==> config.mk <==
export PLATFORM = asap7
export DESIGN_NAME = detector_paso_personas
export DESIGN_NICKNAME = d
export VERILOG_FILES = /design/src/rtl/detector_paso_personas.sv
export SDC_FILE = /design/constraint.sdc
export NUM_CORES = 1
export LEC_CHECK = 0
export ABC_CLOCK_PERIOD_IN_PS = 1969
export BUFFER_PORTS_ARGS = -buffer_cell BUFx2_ASAP7_75t_R
export CORE_AREA = 1 1 19.5 19.7
export CORNER = TC
export CTS_BUF_LIST = BUFx8_ASAP7_75t_R
export DETAILED_ROUTE_END_ITERATION = 8
export DIE_AREA = 0 0 20.5 20.7
export PLACE_DENSITY = 0.69
export SLEW_MARGIN = 20
export SYNTH_ARGS = -nofsm -noshare
export SYNTH_HDL_FRONTEND = slang
export SYNTH_SLANG_ARGS = --single-unit
==> constraint.sdc <==
# times in ps, capacitances in fF
create_clock -name clk -period 1969 [get_ports clk]
set_input_delay 98.45 -clock clk [delete_from_list [all_inputs] [get_ports clk]]
set_output_delay 98.45 -clock clk [all_outputs]
set_load 2 [all_outputs]
==> src/rtl/detector_paso_personas.sv <==
// People counter behind an ultrasonic trigger/echo controller: schedules measurement requests,
// converts echo width to centimetres and debounces presence to count passers-by.
module detector_paso_personas #(
  parameter int unsigned CLOCK_FREQ  = 50_000_000,
  parameter int unsigned MEAS_PERIOD = 3_000_000,
  parameter int unsigned TIMEOUT     = 2_000_000,
  parameter int unsigned SHIFT       = 24,
  parameter int unsigned MULT        =
    32'(((64'd34300 << SHIFT) + 64'(CLOCK_FREQ)) / (64'd2 * 64'(CLOCK_FREQ))),
  parameter int unsigned NEAR_CM     = 80,
  parameter int unsigned FAR_CM      = 120,
  parameter int unsigned DEBOUNCE    = 3
) (
  input  logic        clk,
  input  logic        rst,
  input  logic        meas_valid_i,
  input  logic [31:0] echo_count_i,
  input  logic        clear_i,
  output logic        meas_req_o,
  output logic [15:0] distance_o,
  output logic        distance_valid_o,
  output logic        timeout_o,
  output logic        presence_o,
  output logic [15:0] people_count_o
);

  localparam int unsigned CW     = $clog2(DEBOUNCE + 1);
  localparam logic [CW-1:0] DEB  = CW'(DEBOUNCE);
  localparam logic [12:0] MULT_W = 13'(MULT);
  localparam logic [15:0] NEAR_W = 16'(NEAR_CM);
  localparam logic [15:0] FAR_W  = 16'(FAR_CM);

  typedef enum logic [1:0] {S_WAIT_PERIOD, S_REQUEST, S_WAIT_RESULT} sched_e;
  typedef enum logic {P_ABSENT, P_PRESENT} pres_e;

  sched_e        sched_q;
  logic [31:0]   timer_q;
  logic          req_q, to_q;
  logic          s1_valid_q;
  logic [44:0]   prod_q;
  logic [44:0]   scaled_d;
  logic          capture_d;
  logic [15:0]   dist_q;
  logic          dv_q;
  pres_e         pres_q;
  logic          presence_q;
  logic [CW-1:0] near_q, far_q, near_d, far_d;
  logic          is_near_d, is_far_d, leave_d;
  logic [15:0]   count_q;

  assign capture_d = (sched_q == S_WAIT_RESULT) && meas_valid_i;

  always_ff @(posedge clk) begin
    if (!rst) begin
      sched_q <= S_WAIT_PERIOD;
      timer_q <= '0;
      req_q   <= 1'b0;
      to_q    <= 1'b0;
    end else begin
      req_q <= 1'b0;
      to_q  <= 1'b0;
      unique case (sched_q)
        S_WAIT_PERIOD: begin
          if (timer_q == MEAS_PERIOD - 1) begin
            sched_q <= S_REQUEST;
            req_q   <= 1'b1;
          end else begin
            timer_q <= timer_q + 32'd1;
          end
        end
        S_REQUEST: begin
          timer_q <= '0;
          sched_q <= S_WAIT_RESULT;
        end
        S_WAIT_RESULT: begin
          // a result arriving on the expiry cycle takes precedence over the timeout
          if (meas_valid_i) begin
            timer_q <= '0;
            sched_q <= S_WAIT_PERIOD;
          end else if (timer_q == TIMEOUT - 1) begin
            to_q    <= 1'b1;
            timer_q <= '0;
            sched_q <= S_WAIT_PERIOD;
          end else begin
            timer_q <= timer_q + 32'd1;
          end
        end
        default: sched_q <= S_WAIT_PERIOD;
      endcase
    end
  end

  assign scaled_d = prod_q >> SHIFT;

  always_ff @(posedge clk) begin
    if (!rst) begin
      s1_valid_q <= 1'b0;
      prod_q     <= '0;
      dist_q     <= '0;
      dv_q       <= 1'b0;
    end else begin
      s1_valid_q <= capture_d;
      if (capture_d) prod_q <= 45'(echo_count_i) * 45'(MULT_W);
      dv_q <= s1_valid_q | to_q;
      if (s1_valid_q) dist_q <= (|scaled_d[44:16]) ? 16'hFFFF : scaled_d[15:0];
      else if (to_q) dist_q <= '1;
    end
  end

  assign near_d    = near_q + CW'(1);
  assign far_d     = far_q + CW'(1);
  assign is_near_d = dist_q < NEAR_W;
  assign is_far_d  = dist_q > FAR_W;
  assign leave_d   = dv_q && (pres_q == P_PRESENT) && is_far_d && (far_d == DEB);

  always_ff @(posedge clk) begin
    if (!rst) begin
      pres_q     <= P_ABSENT;
      presence_q <= 1'b0;
      near_q     <= '0;
      far_q      <= '0;
      count_q    <= '0;
    end else begin
      if (dv_q) begin
        unique case (pres_q)
          P_ABSENT: begin
            if (is_near_d) begin
              far_q <= '0;
              if (near_d == DEB) begin
                pres_q     <= P_PRESENT;
                presence_q <= 1'b1;
                near_q     <= '0;
              end else begin
                near_q <= near_d;
              end
            end else begin
              near_q <= '0;
            end
          end
          P_PRESENT: begin
            if (is_far_d) begin
              if (far_d == DEB) begin
                pres_q     <= P_ABSENT;
                presence_q <= 1'b0;
                far_q      <= '0;
                near_q     <= '0;
              end else begin
                far_q <= far_d;
              end
            end else begin
              far_q <= '0;
            end
          end
          default: pres_q <= P_ABSENT;
        endcase
      end
      if (clear_i) count_q <= '0;
      else if (leave_d && count_q != 16'hFFFF) count_q <= count_q + 16'd1;
    end
  end

  assign meas_req_o       = req_q;
  assign timeout_o        = to_q;
  assign distance_o       = dist_q;
  assign distance_valid_o = dv_q;
  assign presence_o       = presence_q;
  assign people_count_o   = count_q;

endmodule
==> asap7_excerpts/config.mk <==
# From asap7/config.mk (excerpt)
# A value set with ?= is a default, which the design's own settings replace.
export DONT_USE_CELLS          = *x1p*_ASAP7* *xp*_ASAP7*
export DONT_USE_CELLS          += SDF* ICG*
export IO_PLACER_H             ?= M4
export IO_PLACER_V             ?= M5
export PLACE_DENSITY ?= 0.60
export MIN_ROUTING_LAYER       ?= M2
export MIN_CLK_ROUTING_LAYER   ?= M4
export MAX_ROUTING_LAYER       ?= M7
==> asap7_excerpts/tech.lef <==
# From asap7/lef/asap7_tech_1x_201209.lef (excerpt)
LAYER M1
  TYPE ROUTING ;
  DIRECTION VERTICAL ;
  PITCH 0.036 ;
  WIDTH 0.018 ;
END M1
LAYER M2
  TYPE ROUTING ;
  DIRECTION HORIZONTAL ;
  WIDTH 0.018 ;
  PITCH 0.045 0.036 ;
END M2
LAYER M3
  TYPE ROUTING ;
  DIRECTION VERTICAL ;
  PITCH 0.036 ;
  WIDTH 0.018 ;
END M3
LAYER M4
  TYPE ROUTING ;
  DIRECTION HORIZONTAL ;
  PITCH 0.048 ;
  WIDTH 0.024 ;
END M4
LAYER M5
  TYPE ROUTING ;
  DIRECTION VERTICAL ;
  PITCH 0.048 ;
  WIDTH 0.024 ;
END M5
LAYER M6
  TYPE ROUTING ;
  DIRECTION HORIZONTAL ;
  PITCH 0.064 ;
  WIDTH 0.032 ;
END M6
LAYER M7
  TYPE ROUTING ;
  DIRECTION VERTICAL ;
  PITCH 0.064 ;
  WIDTH 0.032 ;
  TYPE ROUTING ;
  DIRECTION VERTICAL ;
END M7
# From asap7/lef/asap7sc7p5t_28_R_1x_220121a.lef (excerpt)
SITE asap7sc7p5t
  CLASS CORE ;
  SIZE 0.054 BY 0.270 ;
END asap7sc7p5t
==> asap7_excerpts/setRC.tcl <==
# From asap7/setRC.tcl (excerpt)
# Resistance in kohm and capacitance in fF, per um of wire. Final timing uses extracted values instead.
set_layer_rc -layer M2 -resistance 4.62311E-02 -capacitance 1.84542E-01
set_layer_rc -layer M3 -resistance 3.63251E-02 -capacitance 1.53955E-01
set_layer_rc -layer M4 -resistance 2.03083E-02 -capacitance 1.89434E-01
set_layer_rc -layer M5 -resistance 1.93005E-02 -capacitance 1.71593E-01
set_layer_rc -layer M6 -resistance 1.18619E-02 -capacitance 1.76146E-01
set_layer_rc -layer M7 -resistance 1.25311E-02 -capacitance 1.47030E-01
set_wire_rc -signal -resistance 3.23151E-02 -capacitance 1.73323E-01
set_wire_rc -clock -resistance 5.13971E-02 -capacitance 1.44549E-01
==> asap7_excerpts/cells.lib <==
/* Excerpt of the cell library that the flow read, with its values unchanged. It holds, for a
   selection of cell families, the type with the most total area after synthesis of run 1. Some
   cells of the worst setup path after layout of run 1 are included. Delay tables are given for some
   arcs of that path. Of an arc's conditions, only those that set its delay on the path are kept.
   Units and nominal conditions, the same in each file, are given once. Other cells, attributes and
   tables are omitted. */
/* asap7/lib/NLDM/asap7sc7p5t_OA_RVT_TT_nldm_211120.lib.gz */
library (asap7sc7p5t_OA_RVT_TT_nldm_211120) {
  delay_model : table_lookup;
  capacitive_load_unit (1,ff);
  leakage_power_unit : "1pW";
  time_unit : "1ps";
  voltage_unit : "1V";
  nom_temperature : 25;
  nom_voltage : 0.7;
  operating_conditions (PVT_0P7V_25C) {
    process : 1;
    temperature : 25;
    voltage : 0.7;
  }
  lu_table_template (delay_template_7x7_x1) {
    variable_1 : input_net_transition;
    variable_2 : total_output_net_capacitance;
  }
  cell (OA211x2_ASAP7_75t_R) {
    area : 0.11664;
    pin (Y) {
      direction : output;
      function : "(A1 * B * C) + (A2 * B * C)";
      timing () {
        related_pin : "A2";
        timing_sense : positive_unate;
        timing_type : combinational;
        cell_rise (delay_template_7x7_x1) {
          index_1 ("5, 10, 20, 40, 80, 160, 320");
          index_2 ("1.44, 2.88, 5.76, 11.52, 23.04, 46.08, 92.16");
          values ( \
            "25.6202, 29.7488, 36.6536, 48.8495, 71.9812, 117.597, 208.579", \
            "26.9436, 31.0814, 37.9788, 50.1807, 73.312, 118.939, 209.918", \
            "29.9906, 34.1595, 41.0495, 53.2659, 76.3967, 122.02, 213", \
            "35.6082, 39.7212, 46.6285, 58.8418, 81.9002, 127.527, 218.516", \
            "43.3734, 47.622, 54.6366, 67.0652, 90.2958, 135.911, 226.918", \
            "53.8112, 58.2052, 65.3006, 77.6609, 101.165, 146.851, 237.911", \
            "66.3498, 71.3217, 78.7288, 91.3359, 114.407, 160.049, 251.19" \
          );
        }
      }
    }
    pin (A1) {
      direction : input;
      capacitance : 0.488092;
    }
    pin (A2) {
      direction : input;
      capacitance : 0.516908;
    }
    pin (B) {
      direction : input;
      capacitance : 0.393812;
    }
    pin (C) {
      direction : input;
      capacitance : 0.404454;
    }
  }
}
/* asap7/lib/NLDM/asap7sc7p5t_SEQ_RVT_TT_nldm_220123.lib */
library (asap7sc7p5t_SEQ_RVT_TT_nldm_220123) {
  cell (DFFHQNx1_ASAP7_75t_R) {
    area : 0.2916;
    leakage_power () {
      value : 229.737;
    }
    pin (QN) {
      direction : output;
      function : "IQN";
    }
    pin (CLK) {
      direction : input;
      capacitance : 0.474736;
    }
    pin (D) {
      direction : input;
      capacitance : 0.558822;
    }
    ff (IQN,IQNN) {
      clocked_on : "CLK";
      next_state : "!D";
    }
  }
}
/* asap7/lib/NLDM/asap7sc7p5t_SIMPLE_RVT_TT_nldm_211120.lib.gz */
library (asap7sc7p5t_SIMPLE_RVT_TT_nldm_211120) {
  lu_table_template (delay_template_7x7_x1) {
    variable_1 : input_net_transition;
    variable_2 : total_output_net_capacitance;
  }
  cell (FAx1_ASAP7_75t_R) {
    area : 0.20412;
    leakage_power () {
      value : 212.189;
    }
    pin (CON) {
      direction : output;
      function : "(!A * !B) + (!A * !CI) + (!B * !CI)";
    }
    pin (SN) {
      direction : output;
      function : "(A * B * !CI) + (A * !B * CI) + (!A * B * CI) + (!A * !B * !CI)";
      timing () {
        related_pin : "CI";
        timing_sense : positive_unate;
        timing_type : combinational;
        when : "(!A * B)";
        cell_fall (delay_template_7x7_x1) {
          index_1 ("5, 10, 20, 40, 80, 160, 320");
          index_2 ("0.72, 1.44, 2.88, 5.76, 11.52, 23.04, 46.08");
          values ( \
            "36.7449, 50.4959, 77.5302, 131.435, 238.676, 453.394, 883.359", \
            "38.0219, 51.8179, 79.0035, 132.937, 240.497, 455.188, 885.15", \
            "40.9192, 54.6979, 82.2491, 136.04, 243.568, 458.322, 888.175", \
            "47.3049, 60.9557, 88.4718, 142.082, 249.458, 464.778, 894.464", \
            "57.1755, 72.532, 101.212, 154.739, 262.214, 477.259, 907.135", \
            "71.4704, 90.1304, 123.225, 181.182, 288.497, 502.744, 932.583", \
            "90.6232, 113.997, 154.368, 223.209, 340.79, 554.762, 982.931" \
          );
        }
      }
    }
    pin (A) {
      direction : input;
      capacitance : 1.82696;
    }
    pin (B) {
      direction : input;
      capacitance : 1.99671;
    }
    pin (CI) {
      direction : input;
      capacitance : 1.49446;
    }
  }
  cell (XNOR2x2_ASAP7_75t_R) {
    area : 0.16038;
    leakage_power () {
      value : 236.537;
    }
    pin (Y) {
      direction : output;
      function : "(A * B) + (!A * !B)";
      timing () {
        related_pin : "B";
        timing_sense : negative_unate;
        timing_type : combinational;
        when : "!A";
        cell_rise (delay_template_7x7_x1) {
          index_1 ("5, 10, 20, 40, 80, 160, 320");
          index_2 ("1.44, 2.88, 5.76, 11.52, 23.04, 46.08, 92.16");
          values ( \
            "28.2009, 31.5034, 37.5101, 49.0756, 71.9245, 117.524, 208.631", \
            "29.7374, 33.0178, 39.0257, 50.5758, 73.4686, 119.048, 210.176", \
            "32.7222, 36.0274, 42.0367, 53.5888, 76.4557, 122.054, 213.177", \
            "37.669, 40.9712, 46.978, 58.5278, 81.3783, 126.973, 218.096", \
            "44.5061, 47.8157, 53.7842, 65.2982, 88.2336, 133.836, 224.96", \
            "53.7529, 57.0743, 63.1054, 74.6642, 97.5038, 143.118, 234.351", \
            "66.361, 69.7337, 75.8047, 87.4162, 110.3, 156.066, 247.003" \
          );
        }
      }
    }
    pin (A) {
      direction : input;
      capacitance : 0.972655;
    }
    pin (B) {
      direction : input;
      capacitance : 0.940348;
    }
  }
}
---- Use of the excerpt's cells after synthesis of run 1 ----
cells by type
  library cell                   number  area of all instances (µm²)
  FAx1                           150     30.618
  DFFHQNx1                       97      28.285
  XNOR2x2                        111     17.802
  OA211x2                        20      2.333
  types not in the excerpt (32)  987     89.871
  all cells                      1365    168.909

---- Cell delays on the worst setup path of the routed design of run 1 ----
With extracted wires. A load is pins plus wire; the timer also models wire resistance, so a delay can differ from the table's value at that load.
launch
  path kind ............................... input-to-reg
  input arrival ........................... 98.4 ps
arcs
  library cell  arc      edge in and out  input wire delay (ps)  input transition (ps)  fanout  load (fF)  arc delay (ps)
  BUFx2         A->Y     fall->fall       0.0                    0.1                    5       4.39       22.4
  INVx1         A->Y     fall->rise       0.4                    20.2                   4       7.81       40.2
  FAx1          CI->SN   rise->rise       0.7                    74.3                   2       2.05       78.1
  XNOR2x2       A->Y     rise->fall       0.1                    74.1                   1       1.88       49.8
  FAx1          CI->SN   fall->fall       0.3                    14.7                   1       2.25       67.9
  FAx1          B->CON   fall->rise       0.3                    70.4                   1       0.69       38.3
  FAx1          CON->SN  rise->fall       0.0                    46.5                   1       0.75       19.4
  INVx1         A->Y     fall->rise       0.1                    32.3                   1       2.03       21.4
  FAx1          B->SN    rise->rise       0.1                    26.0                   4       4.02       97.6
  XNOR2x2       B->Y     rise->fall       0.6                    124.1                  2       2.01       53.5
  OR4x1         B->Y     fall->fall       0.2                    16.4                   3       2.26       44.5
  OR3x1         B->Y     fall->fall       0.2                    25.4                   1       0.61       31.6
  OR4x1         D->Y     fall->fall       0.0                    11.3                   2       1.35       41.4
  AND3x1        C->Y     fall->fall       0.1                    18.7                   1       1.03       21.2
  AO31x2        A3->Y    fall->fall       0.0                    10.5                   5       3.92       26.5
  AND2x2        A->Y     fall->fall       0.3                    18.4                   2       1.49       24.9
  XNOR2x2       B->Y     fall->rise       0.1                    10.3                   1       0.56       27.8
  OA211x2       A2->Y    rise->rise       0.0                    8.8                    1       0.60       24.2
at the end point
  arrival time ............................ 832.7 ps
  required time ........................... 2010.7 ps
  path slack .............................. 1178.0 ps

==> results of run 1 <==
-- through the flow --
step	util	setup WS [ps]	hold slack (ps)	instance area (sq um)
global route	0.526	1149	60.9	178
detailed placement	0.520	1112	58.0	176
floorplan	-	1173	53.8	169
finish	0.526	1178	57.6	178
CTS	0.526	1175	58.0	178
global placement	0.520	1124	58.5	176
-- routing by layer --
metal | up-vias | part of all wire
M7 | - | 0
M4 | 24 | 0.096
M1 | 4176 | -
M5 | 0 | 0.010
M6 | 0 | 0
M2 | 6226 | 0.40
M3 | 534 | 0.49
-- worst register-to-register path: stages (launching register included) --
cell      delay (ps)
DFFHQNx1          72
OR4x1             58
OR4x1             50
OR4x1             45
OR4x2             61
OR3x2             50
OR5x1             56
XOR2x2            38
AND2x4            18
-- worst paths after layout --
path	slack, ps	to
worst max-delay path	1178	prod_q[29]
worst min-delay path	58	people_count_o[15]
worst max register to register	1510	timer_q[31]
worst min register to register	58	people_count_o[15]
-- registers in the layout, indices dropped and copies added (netlist names), 2 cells and up --
| register | cells |
|---|---|
| distance_o | 16 |
| far_q | 2 |
| near_q | 2 |
| people_count_o | 16 |
| prod_q | 21 |
| sched_q | 2 |
| timer_q | 32 |
-- kinds of logic after synthesis --
| logic type | after synthesis | share of synthesized area |
|---|---|---|
| and+or+nand+nor | 406 | 0.219 |
| buffers and inverters | 288 | 0.0791 |
| adders and majority gates | 196 | 0.217 |
| xor gates and xnor gates | 192 | 0.182 |
| AOI/OAI and AO/OA | 186 | 0.135 |
| DFF | 97 | 0.167 |
-- layout make-up --
class | count | area (sq um)
clock buffer | 9 | 1.57
clock inverter | 7 | 0.569
fill | 1762 | 161
inverter | 262 | 11.5
multi-input combinational | 980 | 127
sequential | 97 | 28.3
tap | 136 | 3.97
timing repair buffer | 72 | 5.26
-- synth_stat cells, types with 9 or more instances --
| cell type | instances |
|---|---|
| INVx1 | 262 |
| FAx1 | 150 |
| XNOR2x2 | 111 |
| NAND2x1 | 98 |
| DFFHQNx1 | 97 |
| XOR2x2 | 81 |
| AND2x2 | 76 |
| AND3x1 | 51 |
| MAJx2 | 46 |
| OR2x2 | 46 |
| NOR2x1 | 40 |
| AO21x1 | 36 |
| OR3x1 | 35 |
| OA21x2 | 34 |
| OAI21x1 | 28 |
| BUFx2 | 26 |
| AO221x1 | 22 |
| OR4x1 | 22 |
| OA211x2 | 20 |
| AOI21x1 | 17 |
| AND4x1 | 11 |
| OR5x1 | 11 |
| AND5x1 | 9 |
==> impl_metrics.py, run 1 <==
metrics = {
    "synthesis": {
        "syn-mean-instance-area_sq_um": 0.124,
        "synth_warnings": 1,
        "async_flop_share": 0,
        "synth_seq_cells": 97,
        "yosysUniqueCellTypes": 36,
        "syn_area_sq_um": 169,
        "yosysTopAreaCellShare": 0.181,
        "ys.flop_type": "DFFHQNx1",
        "syn_nets": 1551,
        "synth-seq-area-share": 0.167,
        "yosysTopAreaCell": "FAx1",
        "syn_inst": 1365,
        "synth_area_leaders": "FAx1 18%, DFFHQNx1 17%, XNOR2x2 11%, XOR2x2 7.7%, INVx1 6.8%",
    },
    "detailed_routing": {
        "wire_per_inst_microns": 1.86,
        "wl_m4_microns": 278,
        "wl_m2_microns": 1170,
        "drtIter0Drc": 297,
        "routed_via_density": 7.01,
        "dr_wl_m3_microns": 1430,
        "routed-via-count": 10960,
        "routed_wl_microns": 2910,
        "ant_nets": 0,
        "first_pass_iters": 4,
        "route.detailed.drc": 0,
    },
    "cts": {
        "clk-insertion-delay-late_ps": 55,
        "cts_hold_buf": 0,
        "clockBufferDepth": 2,
        "clk_pin_slew_worst_paths_ps": 19,
        "postCtsSetupRepairBufs": 0,
        "cts_buffers": 9,
        "cts_resized": 0,
        "h-tree-depth": 3,
        "clock_sinks": 97,
        "cts_tree": "done",
        "ctsRootBufferMaster": "BUFx8",
    },
    "sta": {
        "fin_skew_ps": 4.13,
        "rsz0062_at_grt": "false",
        "tns_ps": 0,
        "setup_viol": 0,
        "worst_slew_pin_slew_ps": 184,
        "hold_viol": 0,
        "slew_headroom": 0.425,
        "max_freq_ghz": 1.26,
        "period_share": 0.402,
        "drv_slew": 0,
        "layout_min_cycle_time_ps": 791,
    },
    "setup_path": {
        "crit_top_cell": "FAx1",
        "crit_chain": "BUFx2 > INVx1 > FAx1 > XNOR2x2 > FAx1 > FAx1 > INVx1 > FAx1 > XNOR2x2 > OR4x1 > OR3x1 > OR4x1 > AND3x1 > AO31x2 > AND2x2 > XNOR2x2 > OA211x2",
        "crit_type": "in2reg",
        "critPathBufInv": 3,
        "r2r-start": "timer_q[0]",
        "critPathSlowestCell": "FAx1",
        "crit_path_end_kind": "flop",
        "cp.depth": 17,
        "path_delay_family": "adder cells",
        "cp-startpoint": "echo_count_i[23]",
        "worstPathArrival_ps": 833,
        "reg2reg_depth": 8,
        "crit_required_ps": 2011,
        "startpoint_type": "input pin",
        "cp_max_fo": 5,
        "max_stage_delay_ps": 98,
    },
    "die": {
        "dieWidth_microns": 20.5,
        "io_pins": 72,
        "start_util": 0.498,
        "fp.dieArea_sq_um": 424,
        "design.core.area_sq_um": 339,
        "rows": 68,
        "fp.dieH_microns": 20.7,
    },
    "place": {
        "hpwl_microns": 2570,
        "dp_cells": 1547,
        "gp_congestion": 0.589,
        "io_buffers": 71,
    },
    "grt": {
        "first_global_vias": 10412,
        "grt_overflow": 0,
        "gr-usage-m2": 0.222,
        "top_usage_layer": "M2",
        "grt_max_degree": 36,
        "grt_pass1_wl_microns": 4900,
        "m3_usage": 0.169,
        "m4_usage": 0.0146,
        "grt.total_usage": 0.0855,
    },
    "layout": {
        "fin_cells": 1563,
        "drive_above_1_share": 0.364,
        "layout_commonest_cell": "INVx1",
        "layout_common_cells": "263 x INVx1, 150 x FAx1, 111 x XNOR2x2",
        "nets": 1608,
        "syn2layout_area_growth_pct": 5.61,
        "antennaDiodeCount": 0,
    },
    "hold_path": {
        "whs_path_depth": 1,
        "holdCritStartpoint": "people_count_o[15]",
        "hp-class": "reg2reg",
    },
    "flow_run": {
        "maxCapViolations": 0,
    },
    "run_status": {
        "status": "finished, final reports clean",
    },
}
Power of run 1 is not shown: default switching activity piles up to over one toggle a cycle in this logic, so the estimate is an artifact.
==> run 2: changes to the inputs <==
--- a/config.mk
+++ b/config.mk
@@ -5,14 +5,15 @@
 export SDC_FILE = /design/constraint.sdc
 export NUM_CORES = 1
 export LEC_CHECK = 0
-export ABC_CLOCK_PERIOD_IN_PS = 1969
+export ABC_AREA = 1
+export ABC_CLOCK_PERIOD_IN_PS = 725
 export BUFFER_PORTS_ARGS = -buffer_cell BUFx2_ASAP7_75t_R
-export CORE_AREA = 1 1 19.5 19.7
+export CORE_AREA = 1 1 20.1 20.3
 export CORNER = TC
 export CTS_BUF_LIST = BUFx8_ASAP7_75t_R
 export DETAILED_ROUTE_END_ITERATION = 8
-export DIE_AREA = 0 0 20.5 20.7
-export PLACE_DENSITY = 0.69
+export DIE_AREA = 0 0 21.1 21.3
+export PLACE_DENSITY = 0.71
 export SLEW_MARGIN = 20
 export SYNTH_ARGS = -nofsm -noshare
 export SYNTH_HDL_FRONTEND = slang
==> constraint.sdc (replaced) <==
# times in ps, capacitances in fF
create_clock -name clk -period 725 [get_ports clk]
set_input_delay 36.25 -clock clk [delete_from_list [all_inputs] [get_ports clk]]
set_output_delay 36.25 -clock clk [all_outputs]
set_load 2 [all_outputs]
==> run 2 against run 1 <==
  * Utilization fell by 0.19 points
  * Cell count up 14%
  * Non-clock buffer count grew 16
  * First-iteration DRC count fell by 6.4%
==> impl_metrics.py, run 2 <==
metrics = {
    "power_and_ir_drop": {
        "p_int_mw": 1.26,
        "fin_total_pwr_mw": 2.47,
        "switchingPower_mw": 1.21,
        "clkPwrFrac": 0.046,
        "power_density_mw_per_mm2": 12900,
        "power_frac_comb": 0.890,
        "p_leak_nw": 147,
        "power_frac_seq": 0.064,
        "vdd_drop_max_v": 0.00622,
        "swShare": 0.491,
    },
    "detailed_routing": {
        "routed-via-count": 12041,
        "routed_wl_microns": 3180,
        "route.detailed.drc": 0,
        "first_pass_iters": 4,
        "wire_per_inst_microns": 1.78,
        "routed_via_density": 6.75,
        "drtIter0Drc": 278,
        "ant_nets": 0,
    },
    "cts": {
        "cts_resized": 0,
        "clk-insertion-delay-late_ps": 56,
        "cts_hold_buf": 0,
        "clock_sinks": 97,
        "postCtsSetupRepairBufs": 0,
        "clk_pin_slew_worst_paths_ps": 18,
        "ctsRootBufferMaster": "BUFx8",
        "cts_tree": "done",
        "cts_buffers": 9,
        "clockBufferDepth": 2,
        "h-tree-depth": 3,
    },
    "run_status": {
        "status": "finished, final reports clean",
    },
    "setup_path": {
        "cp_max_fo": 5,
        "crit_chain": "BUFx2 > INVx1 > FAx1 > FAx1 > INVx1 > FAx1 > FAx1 > XNOR2x2 > NOR2x1 > OA211x2 > OR3x1 > INVx1 > AOI21x1 > OAI21x1 > NAND2x1 > AOI21x1 > INVx1 > AOI21x1 > AOI21x1 > AOI21x1",
        "crit_top_cell": "AOI21x1",
        "max_stage_delay_ps": 96,
        "reg2reg_depth": 12,
        "cp.depth": 20,
        "cp-startpoint": "echo_count_i[10]",
        "r2r_end": "timer_q[16]",
        "crit_required_ps": 767,
        "critPathCapture": "prod_q[42]",
        "path_delay_family": "adder cells",
        "crit_type": "in2reg",
        "worstPathArrival_ps": 718,
        "critPathBufInv": 5,
        "startpoint_type": "input pin",
        "critPathSlowestCell": "FAx1",
        "crit_path_end_kind": "flop",
        "r2r-start": "timer_q[1]",
        "worst-r2r-setup-slack_ps": 200,
    },
    "grt": {
        "grt_max_degree": 42,
        "grt_pass1_wl_microns": 5390,
        "grt_overflow": 0,
        "first_global_vias": 11595,
        "grt.total_usage": 0.0881,
    },
    "die": {
        "design.core.area_sq_um": 365,
        "rows": 71,
        "fp.dieArea_sq_um": 449,
        "io_pins": 72,
        "start_util": 0.493,
        "dieWidth_microns": 21.1,
        "fp.dieH_microns": 21.3,
    },
    "synthesis": {
        "yosysTopAreaCell": "FAx1",
        "synth-seq-area-share": 0.157,
        "yosysUniqueCellTypes": 34,
        "syn_nets": 1749,
        "synth_warnings": 1,
        "async_flop_share": 0,
        "syn_inst": 1563,
        "ys.flop_type": "DFFHQNx1",
        "synth.most_common_cell": "INVx1",
        "yosysTopAreaCellShare": 0.170,
        "synth_seq_cells": 97,
        "syn_area_sq_um": 180,
        "netlist_top_cells_count": "337 x INVx1, 150 x FAx1, 133 x AND2x2, 126 x XOR2x2, 117 x AO21x1",
        "syn-mean-instance-area_sq_um": 0.115,
        "synth_area_leaders": "FAx1 17%, DFFHQNx1 16%, XOR2x2 11%, INVx1 8.2%, AND2x2 6.5%",
    },
    "layout": {
        "layout_commonest_cell": "INVx1",
        "layout_common_cells": "336 x INVx1, 150 x FAx1, 133 x AND2x2",
        "antennaDiodeCount": 0,
        "top_regs": "timer_q x32, prod_q x21",
        "syn2layout_area_growth_pct": 6.37,
        "largest_register_ffs": 32,
        "nets": 1824,
        "fin_area_sq_um": 192,
        "drive_above_1_share": 0.300,
        "utilization": 0.524,
        "regMostFlops": "timer_q",
    },
    "sta": {
        "slew_headroom": 0.339,
        "tns_ps": 0,
        "rsz0062_at_grt": "false",
        "period_share": 0.933,
        "drv_slew": 0,
        "hold_viol": 0,
        "fin_ws_ps": 48.4,
        "worst_slew_pin_slew_ps": 212,
        "max_freq_ghz": 1.48,
        "fin_skew_ps": 3.40,
        "layout_min_cycle_time_ps": 677,
        "setup_viol": 0,
    },
    "flow_run": {
        "maxCapViolations": 0,
    },
    "place": {
        "hpwl_microns": 2840,
        "io_buffers": 71,
        "pre_cts_slack_ps": -18.9,
        "placed_cell_area_sq_um": 189,
        "gp_congestion": 0.552,
    },
    "hold_path": {
        "hp-class": "in2reg",
    },
}
## run 2: cell types whose count changed after synthesis, sizes merged, moves of 54 or more
cell,delta
AND2,+56
AOI21,+54
NOR2,+59
XNOR2,-58
INV,+77
AO21,+81
## run 2: layout make-up
| type | instances | area (sq um) |
|---|---|---|
| well taps | 142 | 4.14 |
| inverters | 339 | 14.9 |
| fillers | 1972 | 174 |
| multi-input cells | 1103 | 135 |
| clock buffers | 12 | 2.10 |
| flip-flops and latches | 97 | 28.3 |
| repair buffers | 88 | 6.66 |
| clock inverters | 4 | 0.306 |
## run 2: worst min path at each step
stage                  from  cells past startpoint       endpoint  slack [ps]
5_1_grt        meas_valid_i                      4      timeout_o          25
4_1_cts        meas_valid_i                      4      timeout_o          22
2_1_floorplan    prod_q[25]                      1  distance_o[1]          56
3_5_place_dp     prod_q[33]                      1  distance_o[9]          58
6_report       meas_valid_i                      4      timeout_o          23
3_3_place_gp     prod_q[25]                      1  distance_o[1]          58
## run 2: worst min-delay path, delay by kind of cell
family                 cells  cell delay, ps
buffers and inverters      2              22
and+or+nand+nor            2              34
## run 2: per-layer routing
metal | global-route usage | vias up | part of all wire | wire (microns)
M3 | 0.192 | 481 | 0.52 | 1660
M1 | - | 4713 | - | -
M5 | 0.0112 | 0 | 0.0098 | 31
M4 | 0.0128 | 34 | 0.068 | 215
M7 | 0 | - | 0 | 0
M6 | 0 | 0 | 0 | 0
M2 | 0.209 | 6813 | 0.40 | 1270
## run 2: cell families (layout without fill, tap and decap cells)
logic type               Yosys count  in the layout  synth area share
AND/OR/NAND/NOR                  466            466             0.234
buffers and inverters            363            443            0.0922
AO/OA/AOI/OAI                    288            288             0.172
XOR/XNOR                         182            182             0.162
adder cells (fa/ha/maj)          167            167             0.182
flip-flops                        97             97             0.157
## run 2: per-stage QoR
step	cells	hold slack [ps]
final	1785	23.1
after global routing	1785	25.1
after CTS	1785	22.1
after detailed placement	1769	58.0
after global placement	1769	57.5
after floorplan	1563	55.7
## run 2: power by group through the flow
stage | sequential [mW] | combinational (mW) | clock [mW]
2_1_floorplan | 0.165 | 2.02 | 0
3_3_place_gp | 0.165 | 2.19 | 0
3_5_place_dp | 0.165 | 2.21 | 0
4_1_cts | 0.159 | 2.21 | 0.114
5_1_grt | 0.159 | 2.32 | 0.119
6_report | 0.159 | 2.20 | 0.113
Power figures use the tool's default switching activity.
==> run 3: changes to the inputs <==
--- a/config.mk
+++ b/config.mk
@@ -10,7 +10,7 @@
 export BUFFER_PORTS_ARGS = -buffer_cell BUFx2_ASAP7_75t_R
 export CORE_AREA = 1 1 20.1 20.3
 export CORNER = TC
-export CTS_BUF_LIST = BUFx8_ASAP7_75t_R
+export CTS_BUF_LIST = BUFx16f_ASAP7_75t_R
 export DETAILED_ROUTE_END_ITERATION = 8
 export DIE_AREA = 0 0 21.1 21.3
 export PLACE_DENSITY = 0.71
==> run 3 against run 2 <==
  * Clock skew grew 0.67 ps
  * Sequential power is essentially flat
  * Fmax shrank 1.5%
  * Non-clock buffer count is the same
  * Register-to-register slack is essentially flat
  * Cell count is the same
  * Final area grew 0.75%
  * Total power grew 2.4%
  * Sequential cell count is the same
  * Hold slack gained 8.9 ps
  * Worst setup slack lost 10 ps
  * Largest power group unchanged
  * Highest routed layer unchanged
==> impl_metrics.py, run 3 (same netlist as run 2, synthesis figures left out) <==
metrics = {
    "run_status": {
        "status": "finished, final reports clean",
    },
    "die": {
        "dieWidth_microns": 21.1,
        "fp.dieArea_sq_um": 449,
        "design.core.area_sq_um": 365,
        "rows": 71,
        "start_util": 0.493,
        "io_pins": 72,
        "fp.dieH_microns": 21.3,
    },
    "place": {
        "dp_cells": 1769,
        "io_buffers": 71,
        "gp_congestion": 0.552,
        "hpwl_microns": 2840,
    },
    "setup_path": {
        "cp_max_fo": 5,
        "r2r_end": "timer_q[16]",
        "worst-r2r-setup-slack_ps": 200,
        "crit_path_end_kind": "flop",
        "crit_type": "in2reg",
        "r2r-start": "timer_q[1]",
        "reg2reg_depth": 12,
        "critPathCapture": "prod_q[42]",
        "crit_chain": "BUFx2 > INVx1 > FAx1 > FAx1 > INVx1 > FAx1 > FAx1 > XNOR2x2 > NOR2x1 > OA211x2 > OR3x1 > INVx1 > AOI21x1 > OAI21x1 > NAND2x1 > AOI21x1 > INVx1 > AOI21x1 > AOI21x1 > AOI21x1",
        "cp-startpoint": "echo_count_i[10]",
        "critPathSlowestCell": "FAx1",
        "crit_required_ps": 758,
        "startpoint_type": "input pin",
        "max_stage_delay_ps": 96,
        "worstPathArrival_ps": 719,
        "crit_top_cell": "AOI21x1",
    },
    "sta": {
        "tns_ps": 0,
        "worst_slew_pin_slew_ps": 207,
        "fin_skew_ps": 4.07,
        "rsz0062_at_grt": "false",
        "holdWs_ps": 32.0,
        "drv_slew": 0,
        "layout_min_cycle_time_ps": 687,
        "hold_viol": 0,
        "slew_headroom": 0.353,
        "period_share": 0.947,
        "max_freq_ghz": 1.46,
        "setup_viol": 0,
    },
    "grt": {
        "grt_overflow": 0,
        "grt.total_usage": 0.0881,
        "grt_max_degree": 42,
        "grt_pass1_wl_microns": 5400,
        "first_global_vias": 11599,
    },
    "detailed_routing": {
        "routed_via_density": 6.75,
        "first_pass_iters": 4,
        "ant_nets": 0,
        "drtIter0Drc": 298,
        "routed_wl_microns": 3190,
        "routed-via-count": 12043,
        "route.detailed.drc": 0,
        "wire_per_inst_microns": 1.79,
    },
    "power_and_ir_drop": {
        "swShare": 0.484,
        "vdd_drop_max_v": 0.00634,
        "power_frac_comb": 0.870,
        "clkPwrFrac": 0.067,
        "power_density_mw_per_mm2": 13100,
        "switchingPower_mw": 1.22,
        "fin_total_pwr_mw": 2.53,
        "power_frac_seq": 0.063,
        "p_leak_nw": 150,
        "p_int_mw": 1.31,
    },
    "layout": {
        "nets": 1824,
        "fin_cells": 1785,
        "antennaDiodeCount": 0,
        "syn2layout_area_growth_pct": 7.17,
        "layout_common_cells": "336 x INVx1, 150 x FAx1, 133 x AND2x2",
        "top_regs": "timer_q x32, prod_q x21",
        "layout_commonest_cell": "INVx1",
        "regMostFlops": "timer_q",
        "utilization": 0.528,
        "largest_register_ffs": 32,
        "drive_above_1_share": 0.300,
    },
    "cts": {
        "cts_hold_buf": 0,
        "clock_sinks": 97,
        "clockBufferDepth": 2,
        "h-tree-depth": 3,
        "ctsRootBufferMaster": "BUFx16f",
        "cts_resized": 0,
        "cts_tree": "done",
        "clk-insertion-delay-late_ps": 49,
        "postCtsSetupRepairBufs": 0,
        "cts_buffers": 9,
        "clk_pin_slew_worst_paths_ps": 12,
    },
    "flow_run": {
        "maxCapViolations": 0,
    },
    "hold_path": {
        "hp-class": "in2reg",
    },
}
[run 3: how the worst min path moves through the flow]
stage                 start       endpoint  slack, ps  cells after the start
5_1_grt        meas_valid_i      timeout_o         34                      4
6_report       meas_valid_i      timeout_o         32                      4
3_3_place_gp     prod_q[25]  distance_o[1]         58                      1
4_1_cts        meas_valid_i      timeout_o         31                      4
2_1_floorplan    prod_q[25]  distance_o[1]         56                      1
3_5_place_dp     prod_q[33]  distance_o[9]         58                      1
[run 3: area by class of cell]
class / count / area (sq um)
Fill cell: 1958 / 172
Timing Repair Buffer: 88 / 6.66
Inverter: 339 / 14.9
Sequential cell: 97 / 28.3
Clock inverter: 5 / 0.306
Clock buffer: 11 / 3.53
Tap cell: 142 / 4.14
Multi-Input combinational cell: 1103 / 135
[run 3: power groups by stage]
| stage | Combinational (mW) | Sequential (mW) | Clock (mW) |
|---|---|---|---|
| after global routing | 2.32 | 0.160 | 0.176 |
| after CTS | 2.21 | 0.161 | 0.171 |
| final | 2.20 | 0.161 | 0.169 |
| after detailed placement | 2.21 | 0.165 | 0 |
| after global placement | 2.19 | 0.165 | 0 |
| after floorplan | 2.02 | 0.165 | 0 |
[run 3: metal layers]
layer  GRT usage  routed length [microns]  vias up
M3         0.192                     1670      486
M7             0                        0        -
M5        0.0115                       32        0
M4        0.0115                      218       35
M1             -                        -     4713
M6             0                        0        0
M2         0.209                     1270     6809
[run 3: per-stage QoR]
step / setup WS [ps] / area, sq um
6_report: 38.3 / 193
5_1_grt: 5.96 / 193
4_1_cts: 37.8 / 193
3_5_place_dp: -18.9 / 189
3_3_place_gp: -7.08 / 189
2_1_floorplan: 47.6 / 180
[run 3: critical path: cells and delay by family]
family / cells / cell delay [ps]
and+or+nand+nor: 3 / 62
xor gates and xnor gates: 1 / 43
buffers and inverters: 5 / 112
adders and majority gates: 4 / 321
AOI/OAI and AO/OA: 7 / 141
